$ cat src/rtl/membus_arb_pkg.sv
// Shared types for the Membus arbiter: source tags and sizing limits.
// No logic; imported by the arbiter top and its tag FIFO.
package membus_arb_pkg;

  typedef enum logic {SRC_CPU, SRC_DMA} src_t;

  localparam int MAX_OUT_LIMIT = 8;

endpackage

$ cat src/rtl/membus_if.sv
// Membus request/response bundle; master drives requests, slave drives ready and responses.
// Responses carry no tag, so they must return in issue order.
interface Membus #(
  parameter int AW = 32,
  parameter int DW = 32
);
  logic            valid;
  logic            ready;
  logic [AW-1:0]   addr;
  logic            wen;
  logic [DW-1:0]   wdata;
  logic [DW/8-1:0] wmask;
  logic            rvalid;
  logic [DW-1:0]   rdata;

  modport master (output valid, addr, wen, wdata, wmask, input ready, rvalid, rdata);
  modport slave  (input valid, addr, wen, wdata, wmask, output ready, rvalid, rdata);
endinterface

$ cat src/rtl/arb_tag_fifo.sv
// In-order FIFO of source tags for outstanding requests; registered head, count, full and empty.
// Push is ignored when full and pop when empty; simultaneous push/pop keeps the count.
module arb_tag_fifo
  import membus_arb_pkg::*;
#(
  parameter int DEPTH = 2
) (
  input  logic                       clk,
  input  logic                       rst,
  input  logic                       push,
  input  src_t                       din,
  input  logic                       pop,
  output src_t                       head,
  output logic                       full,
  output logic                       empty,
  output logic [$clog2(DEPTH+1)-1:0] count
);
  localparam int PW = (DEPTH > 1) ? $clog2(DEPTH) : 1;
  localparam int CW = $clog2(DEPTH + 1);
  localparam logic [PW-1:0] LAST = PW'(DEPTH - 1);
  localparam logic [CW-1:0] FULL_CNT = CW'(DEPTH);

  src_t          mem [DEPTH];
  logic [PW-1:0] wr_ptr;
  logic [PW-1:0] rd_ptr;
  logic          do_push;
  logic          do_pop;

  assign full    = (count == FULL_CNT);
  assign empty   = (count == '0);
  assign do_push = push & ~full;
  assign do_pop  = pop & ~empty;
  assign head    = mem[rd_ptr];

  always_ff @(posedge clk) begin
    if (do_push) mem[wr_ptr] <= din;
  end

  // Pointers wrap at DEPTH, which need not be a power of two.
  always_ff @(posedge clk or posedge rst) begin
    if (rst) begin
      wr_ptr <= '0;
      rd_ptr <= '0;
      count  <= '0;
    end else begin
      if (do_push) wr_ptr <= (wr_ptr == LAST) ? '0 : wr_ptr + 1'b1;
      if (do_pop)  rd_ptr <= (rd_ptr == LAST) ? '0 : rd_ptr + 1'b1;
      if (do_push && !do_pop)      count <= count + 1'b1;
      else if (do_pop && !do_push) count <= count - 1'b1;
    end
  end

endmodule

$ cat src/rtl/membus_arbiter_pipe.sv
// CPU/DMA Membus arbiter, fixed CPU priority, up to MAX_OUT requests in flight; ARB_STARVE_GUARD_EN adds a DMA starvation guard.
// Zero-latency grant and response routing; issue stalls while the tag FIFO is full, and a backpressured source stays locked until it fires.
module membus_arbiter_pipe
  import membus_arb_pkg::*;
#(
  parameter int MAX_OUT      = 2,
  parameter int STARVE_LIMIT = 8
) (
  input  logic  clk,
  input  logic  rst,
  Membus.slave  cpu,
  Membus.slave  dma,
  Membus.master out,
  output logic  spurious
);
  localparam int CW = $clog2(MAX_OUT + 1);

  logic          lock;
  src_t          lock_src;
  src_t          sel_src;
  logic          sel_vld;
  logic          dma_pri;
  logic          issue_ok;
  logic          fire;
  logic          pop;
  logic          full;
  logic          empty;
  src_t          head;
  logic [CW-1:0] tag_count;

`ifdef ARB_STARVE_GUARD_EN
  localparam int SW = $clog2(STARVE_LIMIT + 1);
  localparam logic [SW-1:0] STARVE_MAX = SW'(STARVE_LIMIT);

  logic [SW-1:0] starve_cnt;

  always_ff @(posedge clk or posedge rst) begin
    if (rst)                                   starve_cnt <= '0;
    else if (fire && sel_src == SRC_DMA)       starve_cnt <= '0;
    else if (dma.valid && starve_cnt != STARVE_MAX) starve_cnt <= starve_cnt + 1'b1;
  end

  assign dma_pri = (starve_cnt == STARVE_MAX);
`else
  logic unused_starve_limit;
  assign unused_starve_limit = ^STARVE_LIMIT;
  assign dma_pri = 1'b0;
`endif

  always_comb begin
    sel_src = SRC_CPU;
    if (lock)                                   sel_src = lock_src;
    else if (dma.valid && (dma_pri || !cpu.valid)) sel_src = SRC_DMA;
    sel_vld = (sel_src == SRC_DMA) ? dma.valid : cpu.valid;
  end

  // Full is taken from the registered count, so a same-cycle pop cannot open issue.
  assign issue_ok = sel_vld & ~full & ~rst;
  assign fire     = issue_ok & out.ready;
  assign pop      = out.rvalid & ~empty & ~rst;

  always_comb begin
    out.valid = issue_ok;
    out.addr  = '0;
    out.wen   = 1'b0;
    out.wdata = '0;
    out.wmask = '0;
    cpu.ready = 1'b0;
    dma.ready = 1'b0;
    if (sel_vld && sel_src == SRC_CPU) begin
      out.addr  = cpu.addr;
      out.wen   = cpu.wen;
      out.wdata = cpu.wdata;
      out.wmask = cpu.wmask;
      cpu.ready = issue_ok & out.ready;
    end else if (sel_vld) begin
      out.addr  = dma.addr;
      out.wen   = dma.wen;
      out.wdata = dma.wdata;
      out.wmask = dma.wmask;
      dma.ready = issue_ok & out.ready;
    end
  end

  always_comb begin
    cpu.rvalid = pop & (head == SRC_CPU);
    dma.rvalid = pop & (head == SRC_DMA);
    cpu.rdata  = (pop && head == SRC_CPU) ? out.rdata : '0;
    dma.rdata  = (pop && head == SRC_DMA) ? out.rdata : '0;
  end

  always_ff @(posedge clk or posedge rst) begin
    if (rst) begin
      lock     <= 1'b0;
      lock_src <= SRC_CPU;
    end else if (fire) begin
      lock     <= 1'b0;
    end else if (issue_ok && !out.ready) begin
      lock     <= 1'b1;
      lock_src <= sel_src;
    end
  end

  always_ff @(posedge clk or posedge rst) begin
    if (rst)                             spurious <= 1'b0;
    else if (out.rvalid && tag_count == '0) spurious <= 1'b1;
  end

  arb_tag_fifo #(
    .DEPTH (MAX_OUT)
  ) u_tags (
    .clk   (clk),
    .rst   (rst),
    .push  (fire),
    .din   (sel_src),
    .pop   (pop),
    .head  (head),
    .full  (full),
    .empty (empty),
    .count (tag_count)
  );

endmodule

$ cat src/flat_wrapper.sv
// flat-port wrapper written by rule: the top's interface ports become plain ports
module membus_arbiter_pipe_flat import membus_arb_pkg::*;
#(
  parameter int MAX_OUT      = 2,
  parameter int STARVE_LIMIT = 8
)
  (clk, rst, spurious, cpu_valid, cpu_addr, cpu_wen, cpu_wdata, cpu_wmask, cpu_ready, cpu_rvalid, cpu_rdata, dma_valid, dma_addr, dma_wen, dma_wdata, dma_wmask, dma_ready, dma_rvalid, dma_rdata, out_valid, out_addr, out_wen, out_wdata, out_wmask, out_ready, out_rvalid, out_rdata);
  Membus cpu_i ();
  Membus dma_i ();
  Membus out_i ();
  input  logic clk;
  input  logic rst;
  output logic spurious;
  input wire logic [$bits(cpu_i.valid)-1:0] cpu_valid;
  input wire logic [$bits(cpu_i.addr)-1:0] cpu_addr;
  input wire logic [$bits(cpu_i.wen)-1:0] cpu_wen;
  input wire logic [$bits(cpu_i.wdata)-1:0] cpu_wdata;
  input wire logic [$bits(cpu_i.wmask)-1:0] cpu_wmask;
  output wire logic [$bits(cpu_i.ready)-1:0] cpu_ready;
  output wire logic [$bits(cpu_i.rvalid)-1:0] cpu_rvalid;
  output wire logic [$bits(cpu_i.rdata)-1:0] cpu_rdata;
  input wire logic [$bits(dma_i.valid)-1:0] dma_valid;
  input wire logic [$bits(dma_i.addr)-1:0] dma_addr;
  input wire logic [$bits(dma_i.wen)-1:0] dma_wen;
  input wire logic [$bits(dma_i.wdata)-1:0] dma_wdata;
  input wire logic [$bits(dma_i.wmask)-1:0] dma_wmask;
  output wire logic [$bits(dma_i.ready)-1:0] dma_ready;
  output wire logic [$bits(dma_i.rvalid)-1:0] dma_rvalid;
  output wire logic [$bits(dma_i.rdata)-1:0] dma_rdata;
  output wire logic [$bits(out_i.valid)-1:0] out_valid;
  output wire logic [$bits(out_i.addr)-1:0] out_addr;
  output wire logic [$bits(out_i.wen)-1:0] out_wen;
  output wire logic [$bits(out_i.wdata)-1:0] out_wdata;
  output wire logic [$bits(out_i.wmask)-1:0] out_wmask;
  input wire logic [$bits(out_i.ready)-1:0] out_ready;
  input wire logic [$bits(out_i.rvalid)-1:0] out_rvalid;
  input wire logic [$bits(out_i.rdata)-1:0] out_rdata;
  assign cpu_i.valid = cpu_valid;
  assign cpu_i.addr = cpu_addr;
  assign cpu_i.wen = cpu_wen;
  assign cpu_i.wdata = cpu_wdata;
  assign cpu_i.wmask = cpu_wmask;
  assign cpu_ready = cpu_i.ready;
  assign cpu_rvalid = cpu_i.rvalid;
  assign cpu_rdata = cpu_i.rdata;
  assign dma_i.valid = dma_valid;
  assign dma_i.addr = dma_addr;
  assign dma_i.wen = dma_wen;
  assign dma_i.wdata = dma_wdata;
  assign dma_i.wmask = dma_wmask;
  assign dma_ready = dma_i.ready;
  assign dma_rvalid = dma_i.rvalid;
  assign dma_rdata = dma_i.rdata;
  assign out_valid = out_i.valid;
  assign out_addr = out_i.addr;
  assign out_wen = out_i.wen;
  assign out_wdata = out_i.wdata;
  assign out_wmask = out_i.wmask;
  assign out_i.ready = out_ready;
  assign out_i.rvalid = out_rvalid;
  assign out_i.rdata = out_rdata;
  membus_arbiter_pipe #(.MAX_OUT(MAX_OUT), .STARVE_LIMIT(STARVE_LIMIT)) u_core (.clk(clk), .rst(rst), .cpu(cpu_i), .dma(dma_i), .out(out_i), .spurious(spurious));
endmodule
$ cat config.mk
export PLATFORM = asap7
export DESIGN_NAME = membus_arbiter_pipe_flat
export DESIGN_NICKNAME = d
export VERILOG_FILES = /design/src/rtl/membus_arb_pkg.sv /design/src/rtl/membus_if.sv /design/src/rtl/arb_tag_fifo.sv /design/src/rtl/membus_arbiter_pipe.sv /design/src/flat_wrapper.sv
export SDC_FILE = /design/constraint.sdc
export NUM_CORES = 1
export LEC_CHECK = 0
export CAP_MARGIN = 40
export CORE_MARGIN = 1.5
export CORE_UTILIZATION = 40
export CORNER = BC
export DETAILED_ROUTE_END_ITERATION = 8
export DONT_BUFFER_PORTS = 1
export HOLD_SLACK_MARGIN = 10.0
export PLACE_DENSITY = 0.68
export SETUP_SLACK_MARGIN = 40.0
export SLEW_MARGIN = 20
export SYNTH_ARGS = -nofsm -noshare
export SYNTH_HDL_FRONTEND = slang
export SYNTH_HIERARCHICAL = 1
export SYNTH_MINIMUM_KEEP_SIZE = 0
export SYNTH_SLANG_ARGS = --single-unit
$ cat constraint.sdc
# times in ps, capacitances in fF
create_clock -name clk -period 270 [get_ports clk]
set_input_delay 54 -clock clk [delete_from_list [all_inputs] [get_ports clk]]
set_output_delay 54 -clock clk [all_outputs]
set_load 2 [all_outputs]
==> results of run 1 <==
==> state kept, by name (all words and copies together) (netlist names) <==
signal and flops:
u_core/u_tags/mem 2, u_core/u_tags/wr_ptr 1, u_core/u_tags/rd_ptr 1, u_core/u_tags/count 2, u_core/lock 1, u_core/lock_src 1, u_core/spurious 1
==> power by group through the flow <==
stage	Sequential [uW]	Combinational, uW	Clock (uW)
after detailed placement	115	499	0
after global routing	105	665	61.5
after floorplan	110	470	0
after CTS	104	585	59.1
after global placement	115	495	0
final	104	641	58.9
==> final cells by class <==
cell class                      count  area share, %
Timing Repair Buffer               17           6.63
Sequential cell                     9           10.5
Clock buffer                        4           1.47
Tie cell                            7          0.995
Inverter                           16           2.65
Multi-Input combinational cell    188           72.2
Tap cell                           58           5.50
==> through the flow <==
| stage | instances | hold slack (ps) | total power [uW] | instance area, um2 |
|---|---|---|---|---|
| final | 299 | 12.2 | 804 | 30.8 |
| after CTS | 295 | 12.6 | 748 | 29.0 |
| after floorplan | 234 | 42.5 | 580 | 26.0 |
| after global placement | 275 | 45.2 | 610 | 26.3 |
| after global routing | 299 | 11.5 | 832 | 30.8 |
| after detailed placement | 275 | 45.4 | 614 | 26.3 |
==> worst max-delay path: stages, from the launching register on <==
cell,delay [ps]
DFFASRHQNx1,52
BUFx3,20
OA21x2,25
BUFx12f,18
AO22x2,26
==> timing repair <==
action	CTS	global route
gates resized for setup	28	41
endpoints found under the setup margin	136	123
pin swaps	9	15
cloned	8	2
hold buffers	0	0
setup buffers	8	2
==> routing by layer <==
metal / up-vias / wire length (um) / GRT usage (%)
M7: - / 0 / 0
M6: 4 / 5 / 0.417
M5: 4 / 208 / 9.58
M4: 210 / 278 / 11.0
M3: 396 / 481 / 18.0
M2: 1293 / 386 / 21.2
M1: 869 / - / -
==> cell families (layout without fill, tap and decap cells) <==
group,count (synthesis),count (layout),synth area share [%]
and+or+nand+nor,90,98,31.1
AOI/OAI and AO/OA,88,88,43.8
buffers and inverters,38,37,10.9
DFF,9,9,12.5
other,2,7,0.339
xor gates and xnor gates,2,2,1.24
==> cells in the final DEF, fill, tap and decap left out, types with 7 or more instances in the layout <==
| cell | Yosys | routed |
|---|---|---|
| INVx1 | 14 | 12 |
| AND2x4 | 1 | 22 |
| AO22x2 | 10 | 38 |
| AO22x1 | 59 | 31 |
| DFFASRHQNx1 | 7 | 7 |
| AND4x2 | 2 | 8 |
| BUFx3 | 4 | 11 |
| AND2x2 | 68 | 47 |
| AO21x1 | 7 | 7 |
| TIEHIx1 | 2 | 7 |
==> path summary, 6_finish.rpt <==
kind,to,cells past startpoint
max,out_wdata[29],4
min,u_core/u_tags/count[1],1
max reg2reg,u_core/u_tags/count[0],10
min reg2reg,u_core/u_tags/mem[1],2
max in group asynchronous,u_core/spurious,1
min in group clk,u_core/spurious,1
==> run metrics, run 1 <==
chip width 11.0 um; RSZ-0062 raised after global routing true; status finished clean; Synth Flop Type DFFASRHQNx1; Tcrit/Tclk final 86.7%; Worst Tran Pin Value 81.7 ps; post-synth design cell area 25.8 um2; top cells by area, synth AO22x1 30%, AND2x2 23%, DFFASRHQNx1 10%, AO22x2 5.6%, BUFx2 3.4%; CTS tree done; share of cells above drive strength 1 64.3%; Cells after Synth 229; Worst Path Class, Setup reg -> out; fin. max-slew vios 0; Yosys reg bits 9; post-synthesis sequential area ratio 12.5%; fmax 4270 MHz; Yosys top cell area share 30.0%; n_diodes 0; Area Growth Syn to Fin 19.3%; first-pass iteration count of the detailed router 4; htree depth 1; crit start category flip-flop; RR Startpoint u_core/u_tags/count[1]; gr usage total 11.9%; final WL 1.36 mm; Slew headroom 74.5%; most numerous cell in the Yosys netlist AND2x2; Clock Skew 1.97 ps; PD cells 26100 mW/mm2; type of the worst min-delay path in -> async; switching share of power 49.4%; I/O pin total 315; Worst Setup Slack, final 36.0 ps; CTS Sinks 9; cell accounting for the most synthesized area AO22x1; vias 2776; critical path launch point u_core/lock; total gr overflow 0; vias in the first global route 2512; area occupied by registers 3.24 um2; CTS buffer count 3; Final min period 234 ps; Int Power 407 uW; core area 62.6 um2; Clock power frac 7.3%; clk slew on worst S/H paths 15 ps; GP Congestion 0.617; Fillers 300; critical path fanouts, max 24; Comb pwr share 79.7%; Root Driver BUFx2; # nets final 418; Worst-Skew Late Latency 29 ps; I/O Buffers 0; worst path arrival time 180 ps; multi-input logic area 22.2 um2; Initial Utilization 41.2%; Max VDD drop 3.18 mV; synthesized area per cell 0.113 um2; clk buf depth 2; DR DRC count 0; Post-DRT Antenna Nets 0; commonest cells in the netlist 68 x AND2x2, 59 x AO22x1, 14 x INVx1; pin count of the biggest net entering global routing 48; pre-CTS WS 38.1 ps; initial DRC count 29; Static Leakage 0.0193 uW; Die H 11.0 um; WP data required 216 ps; CP Capture Type primary output; FP Rows 29; warnings from Yosys 34; Reg power frac 12.9%; FFs w/ async S/R, synth 77.8%; Vias/cell 9.28; switching component of the power 397 uW; DP HPWL 1.13 mm; first-pass GRT wire length 1.78 mm; synth unique cells 31; Hold Violations, Final 0; WL per Instance 4.55 um; flop2flop setup slack 49 ps; Max-cap violations 0; count of final setup violators 0; die area 122 um2; end-of-flow core utilization 49.2%; Setup Total Neg Slack 0 ps
Power figures use the tool's default switching activity.
==> run 2: changes to the inputs <==
--- a/config.mk
+++ b/config.mk
@@ -5,8 +5,9 @@
 export SDC_FILE = /design/constraint.sdc
 export NUM_CORES = 1
 export LEC_CHECK = 0
+export ABC_AREA = 1
 export CAP_MARGIN = 40
-export CORE_MARGIN = 1.5
+export CORE_MARGIN = 1
 export CORE_UTILIZATION = 40
 export CORNER = BC
 export DETAILED_ROUTE_END_ITERATION = 8
==> run 2 against run 1 <==
- clock skew down 0.39 ps
- die area up 0.76%
- sequential share of layout area is 2.9 points lower
==> run metrics, run 2 <==
switching component of the power 472 uW (+19%); Max VDD drop 4.26 mV (+34%); Root Driver BUFx2; Fillers 399 (+33%); CP Capture Type primary output; pin count of the biggest net entering global routing 37 (-23%); clk slew on worst S/H paths 13 ps (-2 ps); switching share of power 50.4% (+1.0 points); fmax 4130 MHz (-3.2%); Static Leakage 0.0283 uW (+47%); total gr overflow 0 (unchanged); worst r2r path cells 9 (-1); Comb pwr share 85.0% (+5.3 points); commonest cells in the netlist 71 x AND2x2, 69 x AO22x1, 66 x AND3x1; Int Power 465 uW (+14%); cell accounting for the most synthesized area AO22x1; share of cells above drive strength 1 58.2% (-6.1 points); Setup Total Neg Slack 0 ps (unchanged); flop2flop setup slack 54 ps (+5 ps); core area 80.4 um2 (+28%); DP HPWL 942 um (-17%); max incr delay on CP 54 ps (+2 ps); critical path launch point u_core/u_tags/count[1]; Post-DRT Antenna Nets 0 (unchanged); critical path buffer and inverter count 3 (+1); Vias/cell 8.60 (-7.4%); chip width 11.1 um (+0.38%); I/O pin total 315 (unchanged); Initial Utilization 41.0% (-0.25 points); gr usage total 10.4% (-1.5 points); Synth Flop Type DFFASRHQNx1; Overall Power 937 uW (+17%); instance count on the critical path 7 (+3); final WL 1.38 mm (+1.4%); RSZ-0062 raised after global routing true; Clock power frac 3.9% (-3.4 points); commonest non-fill, non-tap cell in the layout AND2x2; DR DRC count 0 (unchanged); Worst-Skew Late Latency 28 ps (about the same); count of final setup violators 0 (unchanged); warnings from Yosys 34 (unchanged); I/O Buffers 0 (unchanged); # nets final 526 (+26%); GP Congestion 0.557 (-9.8%); biggest regs u_core/u_tags/count: 2 flops, u_core/u_tags/mem: 2 flops; CTS tree done; Max-cap violations 0 (unchanged); RR Startpoint u_core/lock; Slew headroom 83.8% (+9.3 points); CTS Sinks 9 (unchanged); CTS buffer count 3 (unchanged); Worst R2R End u_core/u_tags/count[0]; PD cells 21900 mW/mm2 (-16%); fin. max-slew vios 0 (unchanged); Worst Path Class, Setup reg -> out; Yosys reg bits 9 (unchanged); die area 123 um2 (+0.76%); worst path arrival time 188 ps (+8 ps); crit start category flip-flop; FP Rows 33 (+14%); FFs w/ async S/R, synth 77.8% (unchanged); most numerous cell in the Yosys netlist AND2x2; Reg power frac 11.1% (-1.8 points); WP data required 216 ps (about the same); htree depth 1 (unchanged); most frequent cells in the layout 71 x AND2x2, 55 x AND3x1, 40 x AO22x2; Setup crit end dma_ready; pre-CTS WS 27.0 ps (-11.1 ps); post-synthesis sequential area ratio 9.83% (-2.7 points); Area Growth Syn to Fin 29.6%; Hold Violations, Final 0 (unchanged); cell mode on critical path INVx2; critical path fanouts, max 5 (-79%); status finished clean; Worst Setup Slack, final 28.1 ps (-7.81 ps); vias in the first global route 3038 (+21%); type of the worst min-delay path in -> async; cell breakdown of the critical path INVx3 > NAND2x2 > INVx2 > NOR2x2 > INVx2 > AOI21x1 > AND3x2; WL per Instance 3.32 um (-27%); Yosys top cell area share 27.5% (-2.5 points); n_diodes 0 (unchanged); top cells by area, synth AO22x1 27%, AND2x2 19%, AND3x1 18%, DFFASRHQNx1 8.1%, BUFx2 5.3%; Clock Skew 1.58 ps (-0.393 ps); post-synth design cell area 32.9 um2 (+28%); Die H 11.1 um (+0.38%); Worst Tran Pin Value 51.9 ps (-29.8 ps); CP max-delay cell DFFASRHQNx1; Final min period 242 ps (+7.81 ps); synth unique cells 24 (-23%); first-pass GRT wire length 1.64 mm (-7.5%); vias 3568 (+29%); Top delay family on crit path flip-flops; first-pass iteration count of the detailed router 4 (unchanged); initial DRC count 50 (+72%); Tcrit/Tclk final 89.6% (+2.9 points); synthesized area per cell 0.105 um2 (-6.9%); Cells after Synth 314 (+37%); clk buf depth 2 (unchanged)
-- run 2: changes by cell type after synthesis, sizes merged, moves of 3 or more --
cell   change
AND3      +62
BUF       +14
OAI21     +11
INV        +5
NAND2      +5
OA211      -5
AND4       -3
AO21       -3
OA21       -3
-- run 2: power groups by stage --
stage                     Sequential, uW  Clock (uW)  Combinational, uW
final                                104        36.6                796
after global routing                 105        39.3                819
after CTS                            104        37.5                625
after detailed placement             114           0                514
after global placement               113           0                509
after floorplan                      109           0                510
-- run 2: repair_timing --
item                       4_1_cts  5_1_grt
gates resized for setup         48       75
pin swaps                       13       16
gates cloned                     9       20
hold buffers                     0        0
setup buffers                   10       16
setup endpoints to repair      140      136
-- run 2: final cells by class --
class                   instances  area (um2)  share of cell area [%]
multi-input cells             255        29.2                    68.4
repair buffers                 50        6.21                    14.5
flip-flops and latches          9        3.24                    7.58
well taps                      66        1.92                    4.51
inverters                      21        1.30                    3.04
tie cells                       7       0.306                   0.717
clock buffers                   4       0.292                   0.683
repair inverters                3       0.204                   0.478
-- run 2: worst min-delay path by stage --
stage                          from              endpoint  slack (ps)  cells after the start
3_5_place_dp                    rst           u_core/lock          42                      1
2_1_floorplan  u_core/u_tags/mem[0]  u_core/u_tags/mem[0]          40                      3
4_1_cts                         rst  u_core/u_tags/wr_ptr          13                      1
5_1_grt                         rst  u_core/u_tags/wr_ptr          12                      1
3_3_place_gp                    rst       u_core/lock_src          42                      1
6_report                        rst  u_core/u_tags/wr_ptr          13                      1
-- run 2: metal layers --
metal / part of all wire, % / wire length [um] / up-vias / global-route usage, %
M1: - / - / 1189 / -
M2: 29 / 401 / 1678 / 19.8
M3: 37 / 515 / 504 / 15.4
M4: 20 / 278 / 197 / 8.90
M5: 13 / 182 / 0 / 8.40
M6: 0 / 0 / 0 / 0
M7: 0 / 0 / - / 0
-- run 2: through the flow --
stage	utilization [%]	instance area (um2)	hold WS [ps]	cells
global placement	41.1	33.0	42.0	356
floorplan	-	33.2	40.3	319
global route	53.1	42.7	12.4	415
CTS	45.7	36.8	13.1	379
detailed placement	41.1	33.0	41.6	356
finish	53.1	42.7	13.4	415
-- run 2: worst reg2reg max path: stages (launching register included) --
cell         delay (ps)
DFFASRHQNx1          46
BUFx3                19
INVx4                 7
AOI21x1              25
BUFx6f               23
OAI21x1              13
NOR2x2               18
OAI21x1              22
INVx3                14
XOR2x1               16
-- run 2: cell families after synthesis --
family	share of synthesized area [%]
buffers and inverters	12.2
xor gates and xnor gates	1.51
DFF	9.83
and+or+nand+nor	42.1
other	0.266
AOI/OAI and AO/OA	34.0
==> run 3: changes to the inputs <==
==> constraint.sdc (replaced) <==
# times in ps, capacitances in fF
create_clock -name clk -period 300 [get_ports clk]
set_input_delay 60 -clock clk [delete_from_list [all_inputs] [get_ports clk]]
set_output_delay 60 -clock clk [all_outputs]
set_load 2 [all_outputs]
==> run 3 against run 2 <==
- non-clock buffer count shrank 39
- sequential share of layout area grew 1.9 points
- critical path type unchanged
- highest routed layer unchanged
- sequential cell count stayed put
- cell area down 20%
- count of clock-buffer cells in the layout is the same
- wire length fell by 20%
- critical endpoint is now out_addr[16]
- die area stayed put
- global-route usage shrank 0.77 points
- first-iteration DRC count grew 38%
- critical path depth fell by 3
- largest power group unchanged
- worst hold slack improved by 3.6 ps
- power decreased by 34%
==> run metrics, run 3 (same netlist as run 2, synthesis figures left out) <==
fmax 3740 MHz; Setup Total Neg Slack 0 ps (unchanged); chip width 11.1 um (unchanged); core area 80.4 um2 (unchanged); CTS tree done; share of cells above drive strength 1 32.4% (-26 points); clk buf depth 2 (unchanged); worst path arrival time 208 ps (+20 ps); pre-CTS WS 51.6 ps (+24.6 ps); CTS Sinks 9 (unchanged); Setup crit end out_addr[16]; first-pass iteration count of the detailed router 3 (-1); Vias/cell 8.53 (-0.77%); commonest non-fill, non-tap cell in the layout AND2x2; CTS buffer count 3 (unchanged); PD cells 18200 mW/mm2 (-17%); # nets final 476 (-9.5%); clk slew on worst S/H paths 12 ps (about the same); Max VDD drop 5.04 mV (+18%); Die H 11.1 um (unchanged); fin. max-slew vios 0 (unchanged); WP data required 240 ps (+24 ps); Static Leakage 0.0199 uW (-30%); Initial Utilization 41.0% (unchanged); CP max-delay cell DFFASRHQNx1; n_diodes 0 (unchanged); biggest regs u_core/u_tags/count: 2 flops, u_core/u_tags/mem: 2 flops; Slew headroom 70.6% (-13 points); die area 123 um2 (unchanged); FP Rows 33 (unchanged); Most Crowded Layer GR M2; Final min period 268 ps; worst r2r path cells 6 (-3); Worst Tran Pin Value 94.0 ps (+42.1 ps); initial DRC count 69 (+38%); DR DRC count 0 (unchanged); RSZ-0062 raised after global routing true; htree depth 1 (unchanged); CP Capture Type primary output; first-pass GRT wire length 1.52 mm (-7.2%); WL per Instance 3.02 um (-8.9%); pin count of the biggest net entering global routing 72 (+95%); total gr overflow 0 (unchanged); I/O pin total 315 (unchanged); M2 Use GR 17.0% (-2.8 points); max incr delay on CP 53 ps (about the same); Worst Setup Slack, final 32.5 ps (+4.32 ps); status finished clean; Fillers 417 (+4.5%); vias 3114 (-13%); M3 Usage GRT 14.8% (-0.63 points); Root Driver BUFx2; flop2flop setup slack 94 ps (+40 ps); RR Startpoint u_core/u_tags/count[1]; Hold Violations, Final 0 (unchanged); Max-cap violations 0 (unchanged); count of final setup violators 0 (unchanged); DP HPWL 943 um (+0.11%); most frequent cells in the layout 70 x AND2x2, 69 x AO22x1, 66 x AND3x1; Worst-Skew Late Latency 28 ps (about the same); Worst Path Class, Setup reg -> out; Overall Power 617 uW (-34%); Clock Skew 1.69 ps (+0.106 ps); critical path launch point u_core/lock; crit start category flip-flop; vias in the first global route 2850 (-6.2%); M4 Usage GRT 9.03% (+0.13 points); Tcrit/Tclk final 89.2%; final WL 1.10 mm (-20%); Worst R2R End u_core/u_tags/rd_ptr; I/O Buffers 0 (unchanged); cell breakdown of the critical path INVx3 > AOI21x1 > BUFx6f > AO22x1; GP Congestion 0.552 (-0.95%); Post-DRT Antenna Nets 0 (unchanged); gr usage total 9.61% (-0.77 points); type of the worst min-delay path in -> async; critical path fanouts, max 62 (+57); Area Growth Syn to Fin 3.14%
[run 3: changes by cell type in the layout (fill, tap and decap cells not counted), moves of 2 or more]
cell     previous run  this run
BUFx6f             15         3
BUFx3              27         7
BUFx2               6         4
INVx1              11        15
AND3x1             55        66
BUFx12f             5         0
AO22x1             29        69
AO22x2             40         0
INVx4               3         0
INVx2               5         1
AND3x4             19         2
[run 3: critical path: cells and delay by family (launching register included)]
family	cells	cell delay, ps
AO/OA/AOI/OAI	2	60
buffers and inverters	2	38
flip-flops	1	53
[run 3: layout make-up]
class	count	area [um2]	area share, %
tie cells	7	0.306	0.901
inverters	21	1.11	3.26
well taps	66	1.92	5.67
flip-flops and latches	9	3.24	9.53
multi-input cells	247	25.9	76.1
clock buffers	4	0.292	0.858
repair buffers	11	1.25	3.69
[run 3: what timing repair did]
action                                 4_1_cts  5_1_grt
pin swaps                                    2        0
setup buffers                                4        2
endpoints found under the hold margin        0        0
hold buffers                                 0        0
gates cloned                                 1        0
setup endpoints to repair                   75       46
resized for setup                            1        3
[run 3: power by group]
group          internal, uW  total [uW]  switching (uW)
combinational           185         489             304
clock                  17.6        32.7            15.1
sequential             73.8        95.2            21.4
[run 3: how the worst min path moves through the flow]
stage | from | end | cells past startpoint
2_1_floorplan | u_core/u_tags/mem[0] | u_core/u_tags/mem[0] | 3
6_report | rst | u_core/spurious | 1
3_5_place_dp | u_core/u_tags/mem[0] | u_core/u_tags/mem[0] | 3
3_3_place_gp | u_core/u_tags/mem[0] | u_core/u_tags/mem[0] | 3
5_1_grt | rst | u_core/lock | 1
4_1_cts | rst | u_core/spurious | 1
[run 3: layer usage]
metal,wire (um),up-vias
M1,-,1073
M2,289,1455
M3,404,394
M4,235,192
M5,174,0
M6,0,0
M7,0,-
[run 3: through the flow]
step	utilization (%)	instance area [um2]	cells	hold slack, ps
2_1_floorplan	-	33.2	319	40.3
3_3_place_gp	40.9	32.8	354	42.5
3_5_place_dp	40.9	32.8	354	42.6
4_1_cts	41.9	33.7	363	16.6
5_1_grt	42.3	34.0	365	15.0
6_report	42.3	34.0	365	16.9
